--- src/rtl/adc_frame_pkg.sv ---
// Shared encodings for the ADC-to-UART frame scheduler: FSM states,
// default sync byte and header layout.
package adc_frame_pkg;

  typedef enum logic [1:0] {IDLE, SYNC, HDR, LSB} state_t;

  localparam logic [7:0] SYNC_BYTE_DEF = 8'hA5;
  localparam int         HDR_CH_LSB    = 6;
  localparam int         HDR_OVF_BIT   = 5;

  // Header: {channel[1:0], ovf, 3'b000, sample[9:8]}
  function automatic logic [7:0] hdr_byte(input logic [1:0] ch, input logic ovf,
                                          input logic [1:0] hi);
    logic [7:0] h;
    h = '0;
    h[HDR_CH_LSB+:2] = ch;
    h[HDR_OVF_BIT]   = ovf;
    h[1:0]           = hi;
    return h;
  endfunction

endpackage

--- src/rtl/rr_arbiter4.sv ---
// Four-way round-robin pick: first pending channel at or after the pointer.
module rr_arbiter4 (
  input  logic [3:0] pending,
  input  logic [1:0] pointer,
  output logic [1:0] grant,
  output logic       any_grant
);

  logic [1:0] idx;

  // Walk offsets from farthest to nearest so the nearest pending one wins.
  always_comb begin
    grant     = pointer;
    any_grant = 1'b0;
    idx       = pointer;
    for (int k = 3; k >= 0; k--) begin
      idx = pointer + 2'(k);
      if (pending[idx]) begin
        grant     = idx;
        any_grant = 1'b1;
      end
    end
  end

endmodule

--- src/rtl/adc_uart_scheduler.sv ---
// Captures four ADC channel samples and serialises them round-robin as
// 3-byte frames (sync, header, low byte) over a valid/ready byte port.
module adc_uart_scheduler
  import adc_frame_pkg::*;
#(
  parameter int         DATA_W    = 10,
  parameter logic [7:0] SYNC_BYTE = SYNC_BYTE_DEF,
  parameter logic [3:0] CH_MASK   = 4'b1111
) (
  input  logic              clk,
  input  logic              reset_b,
  input  logic              enable,
  input  logic [DATA_W-1:0] ch1_data,
  input  logic [DATA_W-1:0] ch2_data,
  input  logic [DATA_W-1:0] ch3_data,
  input  logic [DATA_W-1:0] ch4_data,
  input  logic [3:0]        ch_ready,
  output logic [7:0]        tx_byte,
  output logic              tx_valid,
  input  logic              tx_ready,
  output logic              busy,
  output logic [15:0]       frame_count,
  output logic [3:0]        overrun,
  input  logic              overrun_clr
);

  state_t                   state;
  logic [3:0][DATA_W-1:0]   ch_data;
  logic [3:0][DATA_W-1:0]   hold;
  logic [3:0]               pending;
  logic [3:0]               ovf;
  logic [3:0]               new_ovr;
  logic [1:0]               rr_ptr;
  logic [1:0]               gnt;
  logic                     any_gnt;
  logic                     grant_now;
  logic [1:0]               g_snap;
  logic                     ovf_snap;
  logic [DATA_W-1:0]        data_snap;
  logic [1:0]               data_hi;

  assign ch_data   = {ch4_data, ch3_data, ch2_data, ch1_data};
  assign grant_now = (state == IDLE) && enable && any_gnt;
  assign busy      = (state != IDLE);
  assign data_hi   = 2'(data_snap[DATA_W-1:8]);

  rr_arbiter4 u_arb (
    .pending   (pending),
    .pointer   (rr_ptr),
    .grant     (gnt),
    .any_grant (any_gnt)
  );

  // A strobe landing on the channel being granted starts a fresh sample, not an overrun.
  always_comb begin
    new_ovr = '0;
    for (int i = 0; i < 4; i++)
      new_ovr[i] = ch_ready[i] && CH_MASK[i] && pending[i] && !(grant_now && gnt == 2'(i));
  end

  always_ff @(posedge clk or negedge reset_b) begin
    if (!reset_b) begin
      hold    <= '0;
      pending <= '0;
      ovf     <= '0;
      overrun <= '0;
    end else begin
      for (int i = 0; i < 4; i++) begin
        if (grant_now && gnt == 2'(i)) begin
          pending[i] <= 1'b0;
          ovf[i]     <= 1'b0;
        end
        if (ch_ready[i] && CH_MASK[i]) begin
          hold[i]    <= ch_data[i];
          pending[i] <= 1'b1;
        end
        if (new_ovr[i]) ovf[i] <= 1'b1;
      end
      overrun <= (overrun & ~{4{overrun_clr}}) | new_ovr;
    end
  end

  always_ff @(posedge clk or negedge reset_b) begin
    if (!reset_b) begin
      state       <= IDLE;
      rr_ptr      <= '0;
      g_snap      <= '0;
      ovf_snap    <= 1'b0;
      data_snap   <= '0;
      tx_byte     <= '0;
      tx_valid    <= 1'b0;
      frame_count <= '0;
    end else begin
      case (state)
        IDLE: if (grant_now) begin
          g_snap    <= gnt;
          ovf_snap  <= ovf[gnt];
          data_snap <= hold[gnt];
          tx_byte   <= SYNC_BYTE;
          tx_valid  <= 1'b1;
          state     <= SYNC;
        end
        SYNC: if (tx_ready) begin
          tx_byte <= hdr_byte(g_snap, ovf_snap, data_hi);
          state   <= HDR;
        end
        HDR: if (tx_ready) begin
          tx_byte <= data_snap[7:0];
          state   <= LSB;
        end
        LSB: if (tx_ready) begin
          tx_byte     <= '0;
          tx_valid    <= 1'b0;
          frame_count <= frame_count + 16'd1;
          rr_ptr      <= g_snap + 2'd1;
          state       <= IDLE;
        end
        default: state <= IDLE;
      endcase
    end
  end

endmodule
--- config.mk ---
export PLATFORM = asap7
export DESIGN_NAME = adc_uart_scheduler
export DESIGN_NICKNAME = d
export VERILOG_FILES = /design/src/rtl/adc_frame_pkg.sv /design/src/rtl/rr_arbiter4.sv /design/src/rtl/adc_uart_scheduler.sv
export SDC_FILE = /design/constraint.sdc
export NUM_CORES = 1
export LEC_CHECK = 0
export ABC_CLOCK_PERIOD_IN_PS = 300
export BUFFER_PORTS_ARGS = -buffer_cell BUFx2_ASAP7_75t_R
export CORE_ASPECT_RATIO = 2
export CORE_UTILIZATION = 55
export CORNER = BC
export CTS_BUF_LIST = BUFx16f_ASAP7_75t_R
export DETAILED_ROUTE_END_ITERATION = 10
export PLACE_DENSITY = 0.79
export SYNTH_ARGS = -nofsm -noshare
export SYNTH_HDL_FRONTEND = slang
export SYNTH_SLANG_ARGS = --single-unit
--- constraint.sdc ---
# times in ps, capacitances in fF
create_clock -name clk -period 300 [get_ports clk]
set_input_delay 60 -clock clk [delete_from_list [all_inputs] [get_ports clk]]
set_output_delay 60 -clock clk [all_outputs]
set_load 1 [all_outputs]
After elaboration in Yosys (flattened, before gate mapping):

Index checks and enable logic that the tools add are counted.

* reductions and logical operators: 34
* equality and inequality tests: 10
* multiplexer cells: 45
* magnitude comparators: 5
* add/subtract/negate cells: 5
* bitwise gates (word level): 3

Operators by type and width (number)
* $mux W8: 4
* $pmux W8 S4: 1
* $mux W1: 23
* $bmux W10 S2: 1
* $reduce_bool A2 Y1: 10
* $add A16 B1 Y16 const B: 1
* $mux W2: 8
* $lt A2 B3 Y1 const B: 5
* $logic_and A1 B1 Y1: 14
* $bmux W1 S2: 5
* $mux W10: 1
* $eq A2 B2 Y1 const B: 4
* $ne A2 B2 Y1 const B: 4
* $pmux W2 S4: 1
* $add A2 B1 Y2 const B: 2
* $add A2 B2 Y2 const B: 2
* $and A4 B4 Y4: 1
* $eq A2 B1 Y1 const B: 2
* $logic_not A1 Y1: 4
* $logic_not A2 Y1: 2
* $not A4 Y4: 1
* $or A4 B4 Y4: 1
* $reduce_and A2 Y1: 2
* $reduce_and A4 Y1: 1
* 2 further kinds: 2

* register bits: 94
* output and inout bits: 30

Longest topological paths before layout:

Gate-level depths: netlist of the first run.

* word-level depth: 12
* gate-level depth with buffers: 7
* mapped depth without buffers: 6

Modules after synthesis:

Synthesis of the first run repeated with hierarchy kept, for this count alone.

* cell total of the unflattened synthesis: 455
* area total of the unflattened synthesis: 66.878 µm²

By module, submodules not included
* adc_uart_scheduler: cells each 437, area each 65.041 µm², instances 1, seq. area each 35.634 µm²
* rr_arbiter4: cells each 18, area each 1.837 µm², instances 1, seq. area each 0.000 µm²

Least setup slack after synthesis of the first run:

No wires, ideal clock.

* kind: reg2reg
* start: register frame_count[1]
* end: register frame_count[15]
* clock period less this slack: 246.9 ps
* path slack: 53.1 ps
* path buffers: 1
* stages on the path, launching flop included: 8
* data arrival time: 231.6 ps
* required time: 284.7 ps
* path through: DFFASRHQNx1 > OR3x1 > OR5x1 > BUFx3 > OR4x1 > OR5x1 > NOR2x1 > XNOR2x1

* word-level cells in the longest chain between the ends: 1

Ends and longest elaborated chain
* start: declaration: line adc_uart_scheduler.sv:22 `output logic [15:0] frame_count,`
* start signal: assignment: line adc_uart_scheduler.sv:114 `frame_count <= frame_count + 16'd1;`
* $add A16 B1 Y16: line adc_uart_scheduler.sv:114

Every way passes these cells.
A chain may end at the register's enable or synchronous reset.

Worst setup path after layout of the first run:

* start: register pending[0]
* end: register data_snap[7]

* word-level cells in the longest chain between the ends: 8

Ends and longest elaborated chain
* start: declaration: line adc_uart_scheduler.sv:30 `logic [3:0] pending;`
* start signal: assignment: line adc_uart_scheduler.sv:64 `pending <= '0;`
* start signal: indexed assignment: line adc_uart_scheduler.sv:70 `pending[i] <= 1'b0;`
* start signal: indexed assignment: line adc_uart_scheduler.sv:75 `pending[i] <= 1'b1;`
* $bmux W1 S2: line rr_arbiter4.sv:18 `if (pending[idx]) begin`
* $mux W1 (implied by the code): line rr_arbiter4.sv:18
* $mux W2 or $mux W1 (tied branches) (4 in a row): line rr_arbiter4.sv:18
* $bmux W10 S2 or $logic_and A1 B1 Y1 (tied branches): line adc_uart_scheduler.sv:98, adc_uart_scheduler.sv:43
* $mux W10 (implied by the code) or $reduce_and A2 Y1 (tied branches)
* end signal: assignment: line adc_uart_scheduler.sv:98 `data_snap <= hold[gnt];`
* end: declaration: line adc_uart_scheduler.sv:39 `logic [DATA_W-1:0] data_snap;`

Several ways; a longest one is shown, not always the timed one. The select of a mux whose other input is x is not followed.

==> key figures, run 1 <==
Run status
  – Outcome: finished clean

STA
  – Peak Freq: about 4 GHz
  – Count of final hold-check violations: 0
  – Worst Setup Slack, final: approximately 50 ps
  – Setup tns final: 0 ps
  – Final setup viols: 0
  – Measured slew at the worst slew-check pin: around 120 ps
  – RSZ-0062 raised after global routing: no
  – Fin. max-slew vios: 0
  – Final min period: roughly 250 ps
  – Tcrit/Tclk final: 83.5%
  – Clock Skew: ~4.3 ps
  – Relative slew slack: between 60% and 70%
  – Worst hold margin: slightly above 30 ps

Logic synthesis
  – Synth area leader: DFFASRHQNx1
  – List of most frequent post-synthesis cells: 94 x DFFASRHQNx1, 69 x INVx1, 60 x AO21x1
  – Synth Area per Inst: ~0.15 µm²
  – Dominant synthesized flop cell: DFFASRHQNx1
  – Mapped Cells: 431
  – Post-synth cell types: 28
  – Post-synthesis register bit count: between 90 and 100
  – FFs w/ async S/R, synth: 100%
  – Most numerous cell in the Yosys netlist: DFFASRHQNx1
  – Ys Warns: 1
  – Mapped cell area: about 65 µm²
  – Area contributors post-synth: DFFASRHQNx1 55%, AO21x1 8.0%, NOR2x1 5.2%, INVx1 4.6%, AND2x2 3.4%
  – Post-synth top area share: between 50% and 60%
  – Sequential share of the synthesized area: a little over half

Finish
  – Fin area: a little over 80 µm²
  – Area occupied by multi-input gates: 25.0 µm²
  – Layout cell share with drive strength beyond 1: 26.0%
  – FF+latch area: ~36 µm²
  – Final net count: about 650
  – Fillers: between 600 and 700
  – Number of diodes: 0
  – Area delta synth->final: 23.5%

CTS
  – CTS tree: done
  – Post-CTS Setup Inserts: 0
  – # hold bufs at CTS: 0
  – CTS Buf Count: 9
  – Number of clock sinks: 94
  – Post-CTS Resized: 0
  – Clock root cell: BUFx16f
  – Htree depth: 3
  – Clk buf depth: 2
  – Register clock-pin slew on the reported worst setup and hold paths: about 9 ps
  – Skew-Pair Late Insertion Delay: between 30 and 40 ps

Hold path
  – Worst hold path depth: 2
  – Worst Hold Class: input pin to flip-flop
  – Worst hold endpoint: overrun[1]
  – Hold path start: overrun_clr

Route
  – Vias/cell: approximately 6
  – Final WL: about 1300 µm
  – Post-DRT Antenna Nets: 0
  – Initial DRC Count: approximately 130
  – Vias: about 4400
  – Residual DRC: 0
  – TritonRoute pass-1 iters: 4
  – WL per Instance: ~1.8 µm

Flow run
  – Max-Cap Viols: 0

Worst setup path
  – Critical Path RT: between 300 and 400 ps
  – FF-to-FF setup slack: between 40 and 50 ps
  – Crit path kind: flip-flop to flip-flop
  – Launching point of the worst reg2reg path: pending[0]
  – Capture point of the worst reg-to-reg path: data_snap[7]
  – CP max FO: 18
  – Worst reg2reg path depth: 6
  – Data arrival time of the worst path: approximately 270 ps
  – CP endpoint kind: flip-flop
  – Critical Path Source: pending[0]
  – CP Launch Type: flip-flop

Global route
  – Global-route wire length before repair: between 2000 and 2500 µm
  – GRT M4 Usage: between 2 and 3%
  – Most crowded layer after global routing: M3
  – GR Util M2: approximately 17%
  – Gr ovfl total: 0
  – Vias in the first global route: 4282
  – Total track usage: under 10%
  – M3 Use GR: a little under a quarter
  – Pin count of the biggest net entering global routing: 72

Die
  – DIE AREA: roughly 170 µm²
  – Core area: between 100 and 150 µm²
  – Die width: 9.70 µm
  – Starting Density: a little under three fifths
  – Die Ht: between 15 and 20 µm
  – I/O pin total: around 80
  – Num rows: 56

Pwr
  – Leakage: 36.4 nW
  – Cell Pwr Density: approximately 23000 nW/µm²
  – VDD IR max: around 8 mV
  – Power, Total: approximately 1.8 mW

Place
  – DPL Wire Length: 984 µm
  – I/O Buffers: a little under 80
  – DP Worst Slack: about 50 ps
  – Gpl congestion: 0.541
  – Dpl cell area: 77.3 µm²
layout make-up:
type,instances,share of cell area (%)
timing repair buffer,84,7.78
sequential,94,44.2
clock inverter,7,0.506
tap,112,4.05
multi-input combinational,246,31.0
inverter,69,3.74
clock buffer,9,3.58
tie,94,5.10
flip-flops by register name (all words and copies together) (netlist names), 4 cells and up:
| name | cells |
|---|---|
| data_snap | 10 |
| frame_count | 16 |
| hold | 40 |
| overrun | 4 |
| ovf | 4 |
| pending | 4 |
| tx_byte | 8 |
placed cells by master, fill, tap and decap left out, types with 2 or more instances in the layout:
| master | count |
|---|---|
| OA21x2 | 6 |
| DFFASRHQNx1 | 94 |
| INVx1 | 72 |
| AO32x1 | 5 |
| BUFx16f | 9 |
| OAI21x1 | 9 |
| XNOR2x2 | 11 |
| AO21x1 | 60 |
| BUFx3 | 5 |
| OR5x1 | 3 |
| OR4x1 | 3 |
| NAND2x1 | 25 |
| OR2x2 | 3 |
| TIEHIx1 | 94 |
| BUFx2 | 78 |
| AND2x2 | 25 |
| AOI22x1 | 2 |
| OAI22x1 | 4 |
| OR3x1 | 7 |
| AOI21x1 | 10 |
| INVx3 | 3 |
| OA211x2 | 14 |
| NOR2x1 | 39 |
| AND4x1 | 4 |
| AO221x1 | 11 |
layer usage:
| layer | wire [µm] | up-vias |
|---|---|---|
| M3 | 743 | 250 |
| M7 | 0 | - |
| M5 | 58 | 0 |
| M1 | - | 1652 |
| M4 | 98 | 51 |
| M6 | 0 | 0 |
| M2 | 388 | 2431 |
where the power goes:
part	switching (mW)	total, mW	leakage [nW]	internal [mW]
registers	0.101	0.678	11.0	0.577
logic	0.357	0.681	22.2	0.323
clock network	0.185	0.465	3.16	0.280
total	0.643	1.82	36.4	1.18
worst max-delay path by stage:
stage / end
after floorplan: frame_count[15]
after global placement: frame_count[15]
after detailed placement: frame_count[15]
after CTS: data_snap[2]
after global routing: data_snap[2]
final: data_snap[7]
critical path, cell delays in order, from the launching register on:
cell	delay [ps]
DFFASRHQNx1	57
INVx1	17
AO32x1	30
AO221x1	62
NAND2x1	21
OA211x2	23
AO221x1	17
cells by family after synthesis:
group | share of synthesized area (%)
simple gates | 15.0
flops | 54.6
xor+xnor | 3.22
other cells | 0.0670
compound gates | 20.1
buf+inv | 6.99
through the flow:
| step | util, % | instances |
|---|---|---|
| finish | 69.5 | 715 |
| global placement | 66.7 | 699 |
| floorplan | - | 524 |
| detailed placement | 66.7 | 699 |
| CTS | 69.5 | 715 |
| global route | 69.5 | 715 |
Note: power is estimated with default switching activity, not from simulation.
==> inputs of run 2 (changes only) <==
--- a/config.mk
+++ b/config.mk
@@ -5,14 +5,14 @@
 export SDC_FILE = /design/constraint.sdc
 export NUM_CORES = 1
 export LEC_CHECK = 0
-export ABC_CLOCK_PERIOD_IN_PS = 300
+export ABC_CLOCK_PERIOD_IN_PS = 220
 export BUFFER_PORTS_ARGS = -buffer_cell BUFx2_ASAP7_75t_R
 export CORE_ASPECT_RATIO = 2
-export CORE_UTILIZATION = 55
+export CORE_UTILIZATION = 52
 export CORNER = BC
 export CTS_BUF_LIST = BUFx16f_ASAP7_75t_R
 export DETAILED_ROUTE_END_ITERATION = 10
-export PLACE_DENSITY = 0.79
+export PLACE_DENSITY = 0.78
 export SYNTH_ARGS = -nofsm -noshare
 export SYNTH_HDL_FRONTEND = slang
 export SYNTH_SLANG_ARGS = --single-unit
==> constraint.sdc (replaced) <==
# times in ps, capacitances in fF
create_clock -name clk -period 220 [get_ports clk]
set_input_delay 44 -clock clk [delete_from_list [all_inputs] [get_ports clk]]
set_output_delay 44 -clock clk [all_outputs]
set_load 1 [all_outputs]
==> key figures, run 2 (synthesis gave the netlist of run 1 again) <==
Run status
  – Outcome: finished clean

Worst setup path
  – Crit path kind: flip-flop to flip-flop
  – CP Launch Type: flip-flop
  – Launching point of the worst reg2reg path: pending[1]
  – CP max FO: 28 (+10)
  – Data arrival time of the worst path: 248 ps (-24 ps)
  – Worst reg2reg path depth: 7 (+1)
  – CP endpoint kind: flip-flop
  – FF-to-FF setup slack: 5 ps (-45 ps)
  – Capture point of the worst reg-to-reg path: data_snap[2]
  – Critical Path RT: 253 ps (-69 ps)

CTS
  – Post-CTS Setup Inserts: 0 (unchanged)
  – CTS tree: done
  – # hold bufs at CTS: 0 (unchanged)
  – Clk buf depth: 2 (unchanged)
  – Clock root cell: BUFx16f
  – Register clock-pin slew on the reported worst setup and hold paths: 9 ps (about the same)
  – Htree depth: 3 (unchanged)
  – Skew-Pair Late Insertion Delay: 38 ps (about the same)
  – CTS Buf Count: 9 (unchanged)
  – Number of clock sinks: 94 (unchanged)

Route
  – Vias: 4347 (-0.84%)
  – M4 WL: 93 µm (-5.1%)
  – WL per Instance: 1.64 µm (-9.1%)
  – Initial DRC Count: 101 (-21%)
  – M2 WL: 367 µm (-5.4%)
  – Residual DRC: 0 (unchanged)
  – Vias/cell: 5.89 (-3.9%)
  – Final WL: 1210 µm (-6.2%)
  – Post-DRT Antenna Nets: 0 (unchanged)
  – WL M3: 693 µm (-6.7%)
  – TritonRoute pass-1 iters: 3 (-1)

STA
  – Measured slew at the worst slew-check pin: 96.8 ps (-21.8 ps)
  – Worst Setup Slack, final: 4.98 ps (-44.6 ps)
  – Peak Freq: 4.65 GHz (+16%)
  – Worst hold margin: 14.9 ps (-15.6 ps)
  – Fin. max-slew vios: 0 (unchanged)
  – Clock Skew: 3.24 ps (-1.11 ps)
  – Tcrit/Tclk final: 97.7% (+14 points)
  – Relative slew slack: 69.8% (+6.8 points)
  – Final setup viols: 0 (unchanged)
  – RSZ-0062 raised after global routing: yes
  – Count of final hold-check violations: 0 (unchanged)
  – Final min period: 215 ps (-35.4 ps)

Place
  – I/O Buffers: 78 (unchanged)
  – DPL Wire Length: 960 µm (-2.4%)
  – DP Worst Slack: 1.91 ps (-47.6 ps)
  – Gpl congestion: 0.528 (-2.4%)

Finish
  – Most frequent cells in the layout: 94 x DFFASRHQNx1, 94 x TIEHIx1, 78 x BUFx2
  – Area delta synth->final: 26.7%
  – Layout Utilization: 67.0% (-2.6 points)
  – Fillers: 643 (+0.94%)
  – Max reg flops: 40 (unchanged)
  – Biggest register: hold
  – Regs by FF count: hold x40, frame_count x16, data_snap x10
  – Final net count: 666 (+2.9%)
  – Number of diodes: 0 (unchanged)
  – Layout cell share with drive strength beyond 1: 28.6% (+2.6 points)

Pwr
  – Leakage: 38.5 nW (+5.9%)
  – VDD IR max: 9.60 mV (+20%)
  – Cell Pwr Density: 30800 nW/µm² (+36%)

Die
  – I/O pin total: 79 (unchanged)
  – DIE AREA: 177 µm² (+4.8%)
  – Starting Density: 52.9% (-3.4 points)
  – Die width: 9.92 µm (+2.3%)
  – Core area: 123 µm² (+6.5%)
  – Num rows: 58 (+3.6%)
  – Die Ht: 17.8 µm (+2.5%)

Hold path
  – Worst Hold Class: input pin to async pin

Global route
  – Total track usage: 8.75% (-0.80 points)
  – Gr ovfl total: 0 (unchanged)
  – Pin count of the biggest net entering global routing: 47 (-35%)
  – Global-route wire length before repair: 2000 µm (-3.0%)
  – Vias in the first global route: 4299 (+0.40%)

Flow run
  – Max-Cap Viols: 0 (unchanged)
[run 2: cell types whose count changed in the layout (fill, tap and decap cells not counted), sizes merged]
cell	before	now
BUF	93	112
[run 2: worst max-delay path: stages, from the launching register on]
cell and delay, ps:
DFFASRHQNx1 51, AND2x2 22, AO32x1 25, AOI221x1 15
BUFx6f 22, NAND2x1 10, OA211x2 30, AO221x1 22
[run 2: final cells by class]
class | instances | area, µm² | area share [%]
clock inverter | 7 | 0.510 | 0.617
multi-input combinational | 246 | 25.0 | 30.3
tap | 116 | 3.38 | 4.09
clock buffer | 9 | 2.89 | 3.49
sequential | 94 | 35.6 | 43.1
inverter | 69 | 3.02 | 3.65
tie | 94 | 4.11 | 4.97
timing repair buffer | 103 | 8.11 | 9.81
[run 2: timing repair]
| item | in CTS | in global routing |
|---|---|---|
| gates resized for setup | 0 | 0 |
| cloned | 0 | 0 |
| pin swaps | 3 | 1 |
| hold endpoints to repair | 0 | 0 |
| endpoints found under the setup margin | 2 | 2 |
[run 2: report_power, final]
group	leakage, nW	internal (mW)	switching [mW]
registers	11.0	0.786	0.117
logic	24.2	0.487	0.511
clock network	3.28	0.386	0.260
[run 2: per-layer routing]
| metal | share of wire, % | track usage, % |
|---|---|---|
| M2 | 30 | 15.6 |
| M3 | 57 | 20.6 |
| M4 | 7.7 | 2.52 |
| M5 | 4.4 | 3.53 |
| M6 | 0 | 0 |
| M7 | 0 | 0 |
[run 2: worst max-delay path by stage]
stage	from	to	slack, ps
after floorplan	frame_count[0]	frame_count[15]	-22
after global placement	frame_count[1]	frame_count[15]	5
after detailed placement	frame_count[0]	frame_count[15]	2
after CTS	frame_count[0]	frame_count[15]	2
after global routing	frame_count[0]	frame_count[13]	-0.5
final	pending[1]	data_snap[2]	5
[run 2: stage by stage]
step | std cells | power, mW | cell area [µm²] | setup TNS (ps)
after CTS | 738 | 2.56 | 82.7 | 0
after global routing | 738 | 2.63 | 82.7 | -0.878
after floorplan | 524 | 1.66 | 69.3 | -48.4
final | 738 | 2.55 | 82.7 | 0
after detailed placement | 722 | 1.91 | 79.3 | 0
after global placement | 722 | 1.89 | 79.3 | 0
